--- config.mk ---
export PLATFORM = ihp-sg13g2
export DESIGN_NAME = attn_operand_tx
export DESIGN_NICKNAME = d
export VERILOG_FILES = /design/src/rtl/attn_operand_tx.sv
export SDC_FILE = /design/constraint.sdc
export NUM_CORES = 1
export LEC_CHECK = 0
export BUFFER_PORTS_ARGS = -buffer_cell sg13g2_buf_2
export CAP_MARGIN = 20
export CORE_MARGIN = 25
export CORE_UTILIZATION = 64
export DETAILED_ROUTE_END_ITERATION = 16
export GPL_ROUTABILITY_DRIVEN = 0
export PLACE_DENSITY = 0.87
export SYNTH_ARGS = -nofsm -noshare
export SYNTH_HDL_FRONTEND = slang
export SYNTH_SLANG_ARGS = --single-unit
--- constraint.sdc ---
create_clock -name clk -period 2.1 [get_ports clk]
set_input_delay 0.105 -clock clk [delete_from_list [all_inputs] [get_ports clk]]
set_output_delay 0.105 -clock clk [all_outputs]
set_load 0.1 [all_outputs]
--- src/rtl/attn_operand_tx.sv ---
// Operand-pair transmitter: FIFO of (Q,K) byte pairs serialised as two-beat vld/rdy transfers with row tracking.
// Optional macro ATTN_TX_ROWGAP_EN inserts GAP_CYCLES idle cycles after every completed row.
module attn_operand_tx #(
   parameter int DEPTH      = 8,
   parameter int N_FEAT     = 4,
   parameter int GAP_CYCLES = 1
) (
   input  logic        clk,
   input  logic        rst,
   input  logic        wr_en,
   input  logic [7:0]  wr_q,
   input  logic [7:0]  wr_k,
   output logic        wr_rdy,
   output logic [7:0]  data_out,
   output logic        vld_out,
   input  logic        rdy_in,
   output logic        busy,
   output logic        row_done,
   output logic [15:0] pair_cnt
);
   localparam int AW = $clog2(DEPTH);
   localparam int FW = (N_FEAT > 1) ? $clog2(N_FEAT) : 1;
   localparam logic [AW:0]   FULL      = (AW+1)'(DEPTH);
   localparam logic [FW-1:0] FEAT_LAST = FW'(N_FEAT - 1);

   typedef enum logic [2:0] {IDLE, SEND_Q, SEND_K, HOLD, GAP} state_t;

   state_t            state, state_nx;
   logic signed [7:0] mem_q [DEPTH];
   logic signed [7:0] mem_k [DEPTH];
   logic signed [7:0] head_q, head_k;
   logic [AW-1:0]     wr_ptr, rd_ptr;
   logic [AW:0]       count, count_nx;
   logic [FW-1:0]     feat;
   logic              push, pop, row_end;

   assign wr_rdy   = (count != FULL);
   assign push     = wr_en && wr_rdy;
   assign pop      = (state == HOLD);
   assign row_end  = pop && (feat == FEAT_LAST);
   assign count_nx = count + {{AW{1'b0}}, push} - {{AW{1'b0}}, pop};
   assign head_q   = mem_q[rd_ptr];
   assign head_k   = mem_k[rd_ptr];
   assign busy     = (count != '0) || (state != IDLE);
   assign row_done = row_end;

   // Pair storage carries no reset; only the pointers and count define validity.
   always_ff @(posedge clk) begin
      if (push) begin
         mem_q[wr_ptr] <= $signed(wr_q);
         mem_k[wr_ptr] <= $signed(wr_k);
      end
   end

   always_ff @(posedge clk or posedge rst) begin
      if (rst) begin
         state    <= IDLE;
         wr_ptr   <= '0;
         rd_ptr   <= '0;
         count    <= '0;
         feat     <= '0;
         pair_cnt <= '0;
      end else begin
         state <= state_nx;
         count <= count_nx;
         if (push)
            wr_ptr <= wr_ptr + 1'b1;
         if (pop) begin
            rd_ptr   <= rd_ptr + 1'b1;
            pair_cnt <= pair_cnt + 16'd1;
            feat     <= row_end ? '0 : feat + 1'b1;
         end
      end
   end

`ifdef ATTN_TX_ROWGAP_EN
   localparam int GW = (GAP_CYCLES > 1) ? $clog2(GAP_CYCLES + 1) : 1;
   localparam logic [GW-1:0] GAP_LAST = GW'(GAP_CYCLES - 1);
   logic [GW-1:0] gap_cnt;

   always_ff @(posedge clk or posedge rst) begin
      if (rst)
         gap_cnt <= '0;
      else if (state != GAP)
         gap_cnt <= '0;
      else
         gap_cnt <= gap_cnt + 1'b1;
   end
`endif

   always_comb begin
      state_nx = state;
      data_out = 8'h00;
      vld_out  = 1'b0;
      case (state)
         IDLE: begin
            if (count != '0)
               state_nx = SEND_Q;
         end
         SEND_Q: begin
            data_out = head_q;
            vld_out  = 1'b1;
            if (rdy_in)
               state_nx = SEND_K;
         end
         // Second beat is taken on vld alone, so rdy_in is not consulted here.
         SEND_K: begin
            data_out = head_k;
            vld_out  = 1'b1;
            state_nx = HOLD;
         end
         HOLD: begin
            data_out = head_k;
`ifdef ATTN_TX_ROWGAP_EN
            if (row_end)
               state_nx = GAP;
            else
`endif
               state_nx = (count_nx != '0) ? SEND_Q : IDLE;
         end
`ifdef ATTN_TX_ROWGAP_EN
         GAP: begin
            if (gap_cnt == GAP_LAST)
               state_nx = (count != '0) ? SEND_Q : IDLE;
         end
`endif
         default: state_nx = IDLE;
      endcase
   end
endmodule

==> results of run 1 <==
[worst paths after layout]
check                          endpoint  slack (ps)  cells past startpoint
setup / recovery            data_out[5]         180                      7
hold / removal              mem_q[1][1]          20                      2
min in group asynchronous      state[1]         380                      3
max in group asynchronous     rd_ptr[2]        1190                      5
hold reg to reg            pair_cnt[15]         280                      1
setup reg to reg            mem_q[4][1]         510                      6
[registers in the layout (all words and copies together) (netlist names)]
signal / count
mem_q: 64
state: 2
rd_ptr: 3
wr_ptr: 3
feat: 2
pair_cnt: 16
mem_k: 64
count: 4
[cells in the mapped netlist, types with 6 or more instances]
master    count
dfrbpq_1    158
mux2_1      137
nor3_1        6
buf_4         8
o21ai_1      14
buf_1        27
nand2_1      27
xnor2_1      22
nor2b_1       9
nand3_1      10
nor2_1        8
a21oi_1      17
buf_8         7
mux4_1       32
buf_2        11
[worst max-delay path, delay by kind of cell, from the launching register on]
family,cells,cell delay (ps)
DFF,1,380
and+or+nand+nor,1,40
buffers and inverters,3,560
AOI/OAI and AO/OA,1,60
muxes,2,390
[power by group through the flow]
stage | registers, mW | logic (mW) | clock network [mW]
after floorplan | 6.54 | 3.52 | 0
after global placement | 6.59 | 4.18 | 0
after detailed placement | 6.66 | 4.27 | 0
after CTS | 6.64 | 4.35 | 3.26
after global routing | 6.75 | 4.63 | 3.40
final | 6.64 | 4.36 | 3.24
[cell type report]
| type | count | area [um^2] | share of cell area [%] |
|---|---|---|---|
| tie cells | 128 | 929.0 | 5.655 |
| multi-input cells | 312 | 5142 | 31.30 |
| repair buffers | 108 | 1074 | 6.539 |
| inverters | 5 | 27.22 | 0.1657 |
| clock inverters | 2 | 10.89 | 0.06627 |
| flip-flops and latches | 158 | 7740 | 47.12 |
| clock buffers | 49 | 1504 | 9.156 |
[logic make-up after synthesis]
family	after synthesis	synth area share (%)
AND/OR/NAND/NOR	83	5.441
XOR/XNOR	26	2.787
multiplexers	169	27.37
buffers and inverters	59	4.798
other	1	0.05360
AO/OA/AOI/OAI	34	2.385
flip-flops	158	57.17
[stage by stage]
stage | area (um^2) | instances | hold WS, ps
floorplan | 14460 | 657 | 226.0
global placement | 14640 | 694 | 271.1
detailed placement | 14640 | 694 | 279.2
CTS | 16430 | 762 | 2.987
global route | 16430 | 762 | 0.05299
finish | 16430 | 762 | 17.55
[routing by layer]
layer | routed length [um] | global-route usage [%] | up-vias
Metal1 | - | - | 2384
Metal2 | 12650 | 20.67 | 2197
Metal3 | 9918 | 12.65 | 90
Metal4 | 467 | 0.03432 | 2
Metal5 | 7 | 0 | -
==> results_dict.tcl, run 1 <==
set metrics [dict create \
    rsz0062_at_grt "false" \
    grt_max_degree 17 \
    cts.sinks 158 \
    yosysUniqueCellTypes 32 \
    violations "fanout limit" \
    fin_nets 782 \
    finalWorstSetupSlack_ps 176.8 \
    vias 4673 \
    p_leak_nw 422.2 \
    worstHoldStart "wr_q[1]" \
    setup_tns_ps 0 \
    synthFlopType "dfrbpq_1" \
    slowest_delay_ps 380 \
    fin_skew_ps 4.796 \
    track_usage_pct 8.119 \
    finalCritPeriodShare_pct 91.58 \
    die_h_um 195.4 \
    cts_made_buffers 49 \
    seq_area_frac_synth_pct 57.17 \
    power_mw 14.24 \
    cts_tree "done" \
    cts_setup_buffers 0 \
    ir_drop_mv 8.943 \
    die_area_um2 38200 \
    n_tap_cell 0 \
    end_kind "output port" \
    antenna_found_initial 0 \
    crit_chain "buf_8 > buf_2 > mux4_1 > mux2_1 > nand2_1 > o21ai_1 > buf_2" \
    synth-seq-cells 158 \
    p_int_mw 10.40 \
    wl_mm 23.04 \
    path_class "flip-flop to output port" \
    drc 0 \
    syn_area_per_cell_um2 25.55 \
    drt_iter0_drc 314 \
    fin_crit_ps 1923 \
    status "finished with violations" \
    syn_area_um2 13540 \
    critPathArrivalTime_ps 1820 \
    rows 38 \
    clk_pin_slew_ps 30 \
    fmax_ghz 0.5200 \
    swShare_pct 26.98 \
    slew-limit-headroom_pct 79.82 \
    layout_commonest_cell "dfrbpq_1" \
    setup_viol 0 \
    yosys.area.top_type "dfrbpq_1" \
    hold_viol 0 \
    detail_route.wl_per_cell_um 30.23 \
    finalMaxSlewViolations 0 \
    critPathLaunch "rd_ptr[0]" \
    area_delta_synth_final_pct 21.33 \
    post-dp-hpwl_mm 16.15 \
    path_max_fanout 8 \
    p_switching_mw 3.842 \
    final_cell_mix "dfrbpq_1 (158), mux2_1 (137), tiehi (128), buf_2 (53)" \
    tightest_slew_ps 505.9 \
    detail-route-antenna-nets 0 \
    clk_latency_ps 370 \
    htreeDepth 5 \
    drive_gt1_share_pct 14.30 \
    postCtsResizedCells 0 \
    yosys_warnings 1 \
    grt_pass1_wl_mm 35.99 \
    cts_root_buf "buf_8" \
    yosysTopAreaCellShare_pct 57.17 \
    portBuffers 47 \
    cts.path.max_buffers 3 \
    startpoint_type "flip-flop" \
    coreArea_um2 20820 \
    dp_slack_ps 556.7 \
    antenna_cells 0 \
    start_util_pct 65.02 \
    seqPwrFrac_pct 46.7 \
    hold_class "input port to flip-flop" \
    synthTopCellsByArea "dfrbpq_1 (57%), mux2_1 (18%), mux4_1 (9.0%)" \
    combinationalPowerShare_pct 30.6 \
    overflow 0 \
    max-cap-violations 0 \
    netlist_instances 530 \
    cts_hold_buf 17 \
    worst_path_most_repeated_cell "buf_2" \
    drv_fanout 1 \
    utilization_pct 78.90 \
    cellPowerDensity_nw_per_um2 867.0 \
    fillers 707 \
    grt_pass1_vias 5060 \
    cpMaxStageDelayCell "dfrbpq_1" \
    worstPathRequired_ps 2000 \
    power.share.clock_pct 22.8 \
    ioPinCount 48 \
    die_w_um 195.4 \
    vias_per_cell 6.133 \
    drt_pass1_iterations 4 \
    timing.rr.start "count[3]" \
]
No activity file was read; power rests on OpenSTA's default activity.
==> inputs of run 2 (changes only) <==
--- a/config.mk
+++ b/config.mk
@@ -8,10 +8,10 @@
 export BUFFER_PORTS_ARGS = -buffer_cell sg13g2_buf_2
 export CAP_MARGIN = 20
 export CORE_MARGIN = 25
-export CORE_UTILIZATION = 64
+export CORE_UTILIZATION = 45
 export DETAILED_ROUTE_END_ITERATION = 16
 export GPL_ROUTABILITY_DRIVEN = 0
-export PLACE_DENSITY = 0.87
+export PLACE_DENSITY = 0.64
 export SYNTH_ARGS = -nofsm -noshare
 export SYNTH_HDL_FRONTEND = slang
 export SYNTH_SLANG_ARGS = --single-unit
==> results_dict.tcl, run 2 (synthesized netlist as in run 1, its figures left out) <==
set metrics [dict create \
    post-dp-hpwl_mm 16.89 \
    n_tap_cell 0 \
    path_class "flip-flop to output port" \
    cellPowerDensity_nw_per_um2 861.4 \
    finalCritPeriodShare_pct 91.20 \
    die_area_um2 49930 \
    drt_iter0_drc 231 \
    worstPathRequired_ps 2000 \
    die_h_um 223.5 \
    p_switching_mw 3.757 \
    setup_viol 0 \
    rsz0062_at_grt "false" \
    seqPwrFrac_pct 46.8 \
    end_kind "output port" \
    tightest_slew_ps 439.7 \
    coreArea_um2 29390 \
    ioPinCount 48 \
    cts_tree "done" \
    cts_made_buffers 49 \
    grt_pass1_vias 4991 \
    startpoint_type "flip-flop" \
    portBuffers 47 \
    detail_route.wl_per_cell_um 30.50 \
    fin_area_um2 16410 \
    layout_commonest_cell "dfrbpq_1" \
    critPathArrivalTime_ps 1810 \
    overflow 0 \
    drc 0 \
    die_w_um 223.5 \
    swShare_pct 26.58 \
    track_usage_pct 6.296 \
    antenna_found_initial 0 \
    antenna_cells 0 \
    ir_drop_mv 13.64 \
    grt_pass1_wl_mm 36.03 \
    area_delta_synth_final_pct 21.17 \
    cts_root_buf "buf_8" \
    max-cap-violations 0 \
    slew-limit-headroom_pct 82.46 \
    top_regs "mem_k x64, mem_q x64, pair_cnt x16" \
    fin_crit_ps 1915 \
    clk_latency_ps 370 \
    setup_tns_ps 0 \
    cts.path.max_buffers 3 \
    hold_viol 0 \
    fin_nets 782 \
    combinationalPowerShare_pct 30.1 \
    p_leak_nw 938.8 \
    detail-route-antenna-nets 0 \
    final_cell_mix "dfrbpq_1 (158), mux2_1 (137), tiehi (128), buf_2 (51), buf_1 (37)" \
    power.share.clock_pct 23.1 \
    grt_max_degree 17 \
    placed_area_um2 14610 \
    htreeDepth 5 \
    cts.sinks 158 \
    whs_ps 53.93 \
    vias_per_cell 5.881 \
    vias 4481 \
    fmax_ghz 0.5221 \
    finalMaxSlewViolations 0 \
    status "finished with violations" \
    drt_pass1_iterations 4 \
    violations "fanout limit" \
    start_util_pct 46.06 \
    hold_class "input port to async pin" \
    rows 45 \
    path_max_fanout 8 \
    drive_gt1_share_pct 14.04 \
    drv_fanout 1 \
    clk_pin_slew_ps 30 \
    fin_skew_ps 5.449 \
    p_int_mw 10.37 \
    wl_mm 23.24 \
]
[run 2: cell types whose count changed in the layout (fill, tap and decap cells not counted)]
cell,previous run,this run
buf_1,35,37
buf_4,1,3
buf_8,35,33
buf_2,53,51
[run 2: critical path: stages (launching register included)]
cell      delay, ps
dfrbpq_1        340
buf_2           290
mux4_1          280
nor2b_1          70
a21oi_1         130
o21ai_1         110
buf_2           220
[run 2: area by class of cell]
class                           count  area (um^2)
Multi-Input combinational cell    312         5142
Inverter                            5        27.22
Fill cell                        1471        12990
Sequential cell                   158         7740
Timing Repair Buffer              108         1052
Clock buffer                       49         1504
Tie cell                          128        929.0
Clock inverter                      2        10.89
[run 2: worst paths after layout]
check | from | slack [ps] | cells after the start | to
setup / recovery | rd_ptr[0] | 180 | 6 | data_out[0]
hold reg to reg | feat[1] | 280 | 1 | feat[1]
max in group asynchronous | rst | 1500 | 4 | pair_cnt[0]
hold / removal | rst | 50 | 2 | pair_cnt[12]
setup reg to reg | count[3] | 550 | 6 | mem_k[7][4]
min in group clk | wr_en | 60 | 4 | wr_ptr[1]
[run 2: stage by stage]
stage               util [%]  setup slack, ps  std cells  total power [mW]
finish                 55.81            184.7        762             14.13
global placement       49.72            543.6        694             10.83
CTS                    55.81            159.7        762             14.24
global route           55.81            76.08        762             14.74
floorplan                  -            358.1        657             10.06
detailed placement     49.72            565.2        694             10.93
[run 2: power by group through the flow]
stage          clock network, mW  registers, mW  logic [mW]
4_1_cts                     3.29           6.63        4.31
2_1_floorplan                  0           6.54        3.52
6_report                    3.27           6.61        4.26
3_3_place_gp                   0           6.62        4.21
3_5_place_dp                   0           6.66        4.27
5_1_grt                     3.43           6.74        4.57
[run 2: what timing repair did]
action / CTS / global route
setup buffers: 0 / 0
hold endpoints to repair: 119 / 0
resized for setup: 0 / 0
hold buffers: 17 / 0
[run 2: metal layers]
| metal | up-vias | global-route usage [%] | part of all wire, % | routed length (um) |
|---|---|---|---|---|
| Metal1 | 2382 | - | - | - |
| Metal2 | 2044 | 16.04 | 55 | 12700 |
| Metal3 | 55 | 9.798 | 44 | 10220 |
| Metal4 | 0 | 0 | 1.4 | 326 |
| Metal5 | - | 0 | 0 | 0 |
==> inputs of run 3 (changes only) <==
--- a/config.mk
+++ b/config.mk
@@ -11,7 +11,6 @@
 export CORE_UTILIZATION = 45
 export DETAILED_ROUTE_END_ITERATION = 16
 export GPL_ROUTABILITY_DRIVEN = 0
-export PLACE_DENSITY = 0.64
 export SYNTH_ARGS = -nofsm -noshare
 export SYNTH_HDL_FRONTEND = slang
 export SYNTH_SLANG_ARGS = --single-unit
==> results_dict.tcl, run 3 (synthesized netlist as in run 1, its figures left out) <==
set metrics [dict create \
    status "finished with violations" \
    violations "fanout limit" \
    start_util_pct 46.06 \
    grt_max_degree 17 \
    die_area_um2 49930 \
    drive_gt1_share_pct 13.78 \
    die_w_um 223.5 \
    fmax_ghz 0.5155 \
    die_h_um 223.5 \
    cts_root_buf "buf_8" \
    drv_fanout 1 \
    setup_tns_ps 0 \
    worstPathRequired_ps 2000 \
    max-cap-violations 0 \
    detail_route.wl_per_cell_um 30.31 \
    hold_viol 0 \
    path_max_fanout 7 \
    post-dp-hpwl_mm 16.89 \
    critPathArrivalTime_ps 1830 \
    path_class "flip-flop to output port" \
    grt_pass1_wl_mm 35.55 \
    crit_chain "buf_1 > mux4_1 > mux2_1 > nand2_1 > o21ai_1 > buf_2" \
    slowest_delay_ps 330 \
    finalCritPeriodShare_pct 92.37 \
    cts.path.max_buffers 3 \
    dp_slack_ps 332.5 \
    startpoint_type "flip-flop" \
    overflow 0 \
    fillers 1512 \
    ir_drop_mv 7.117 \
    layout_commonest_cell "dfrbpq_1" \
    drc 0 \
    rows 45 \
    antenna_found_initial 0 \
    cpMaxStageDelayCell "buf_1" \
    coreArea_um2 29390 \
    crit_buf_inv 2 \
    grt_pass1_vias 4947 \
    n_tap_cell 0 \
    cts_tree "done" \
    htreeDepth 5 \
    wl_mm 23.10 \
    vias 4480 \
    cts_made_buffers 49 \
    final_cell_mix "dfrbpq_1 (158), mux2_1 (137), tiehi (128), buf_2 (50), buf_1 (39)" \
    setup_viol 0 \
    portBuffers 47 \
    top_regs "mem_k x64, mem_q x64, pair_cnt x16" \
    slew-limit-headroom_pct 76.47 \
    tightest_slew_ps 590.0 \
    cellPowerDensity_nw_per_um2 862.3 \
    fin_nets 782 \
    clk_pin_slew_ps 20 \
    antenna_cells 0 \
    p_leak_nw 931.1 \
    vias_per_cell 5.879 \
    utilization_pct 55.85 \
    cts.sinks 158 \
    finalMaxSlewViolations 0 \
    hold_class "input port to flip-flop" \
    drt_iter0_drc 189 \
    fin_crit_ps 1940 \
    end_kind "output port" \
    area_delta_synth_final_pct 21.24 \
    cp_top_family "buffers and inverters" \
    fin_skew_ps 3.780 \
    detail-route-antenna-nets 0 \
    ioPinCount 48 \
    clk_latency_ps 370 \
    rsz0062_at_grt "false" \
    track_usage_pct 6.279 \
    finalWorstSetupSlack_ps 160.3 \
    drt_pass1_iterations 4 \
]
[run 3: changes by cell type in the layout (fill, tap and decap cells not counted)]
cell	delta
buf_1	+2
buf_8	+2
buf_4	-3
buf_2	-1
[run 3: worst register-to-register path, stage by stage (launching register included)]
cell      delay [ps]
dfrbpq_1         250
nor2_2           110
a21o_1           150
or2_1            150
nor3_1           470
buf_2            300
mux2_1           200
[run 3: power breakdown]
| group | total, mW | switching [mW] | internal, mW |
|---|---|---|---|
| sequential | 6.62 | 0.591 | 6.03 |
| combinational | 4.29 | 2.19 | 2.09 |
| clock | 3.25 | 0.990 | 2.26 |
| total | 14.2 | 3.77 | 10.4 |
[run 3: cell type report]
class / count / area [um^2] / area share, %
Timing Repair Buffer: 108 / 1061 / 6.466
Clock inverter: 2 / 10.89 / 0.06632
Clock buffer: 49 / 1504 / 9.163
Sequential cell: 158 / 7740 / 47.15
Inverter: 5 / 27.22 / 0.1658
Multi-Input combinational cell: 312 / 5142 / 31.33
Tie cell: 128 / 929.0 / 5.659
[run 3: path summary, 6_finish.rpt]
kind | to | start | slack (ps) | depth (start not counted)
max in group asynchronous | feat[0] | rst | 1560 | 4
worst min register to register | feat[1] | feat[1] | 280 | 1
worst max register to register | mem_q[6][1] | count[1] | 350 | 6
worst max-delay path | data_out[1] | rd_ptr[0] | 160 | 6
worst min-delay path | wr_ptr[1] | wr_en | 40 | 4
min in group asynchronous | pair_cnt[12] | rst | 210 | 3
[run 3: metrics by stage]
step | total power [mW] | area, um^2 | instances | hold WS [ps]
after global placement | 10.85 | 14620 | 694 | 270.9
final | 14.15 | 16410 | 762 | 41.15
after global routing | 14.77 | 16410 | 762 | 30.22
after floorplan | 10.06 | 14460 | 657 | 226.0
after detailed placement | 10.95 | 14620 | 694 | 275.4
after CTS | 14.26 | 16410 | 762 | 19.35
[run 3: what timing repair did]
item                                   CTS  global route
setup buffers                            0             0
hold buffers                            17             0
setup endpoints to repair                0             1
endpoints found under the hold margin  121             0
resized for setup                        0             1
[run 3: per-layer routing]
| metal | wire, um | vias up | track usage, % | share of wire [%] |
|---|---|---|---|---|
| Metal1 | - | 2379 | - | - |
| Metal2 | 12190 | 2034 | 15.24 | 53 |
| Metal3 | 10370 | 67 | 10.14 | 45 |
| Metal4 | 541 | 0 | 0.2755 | 2.3 |
| Metal5 | 0 | - | 0 | 0 |
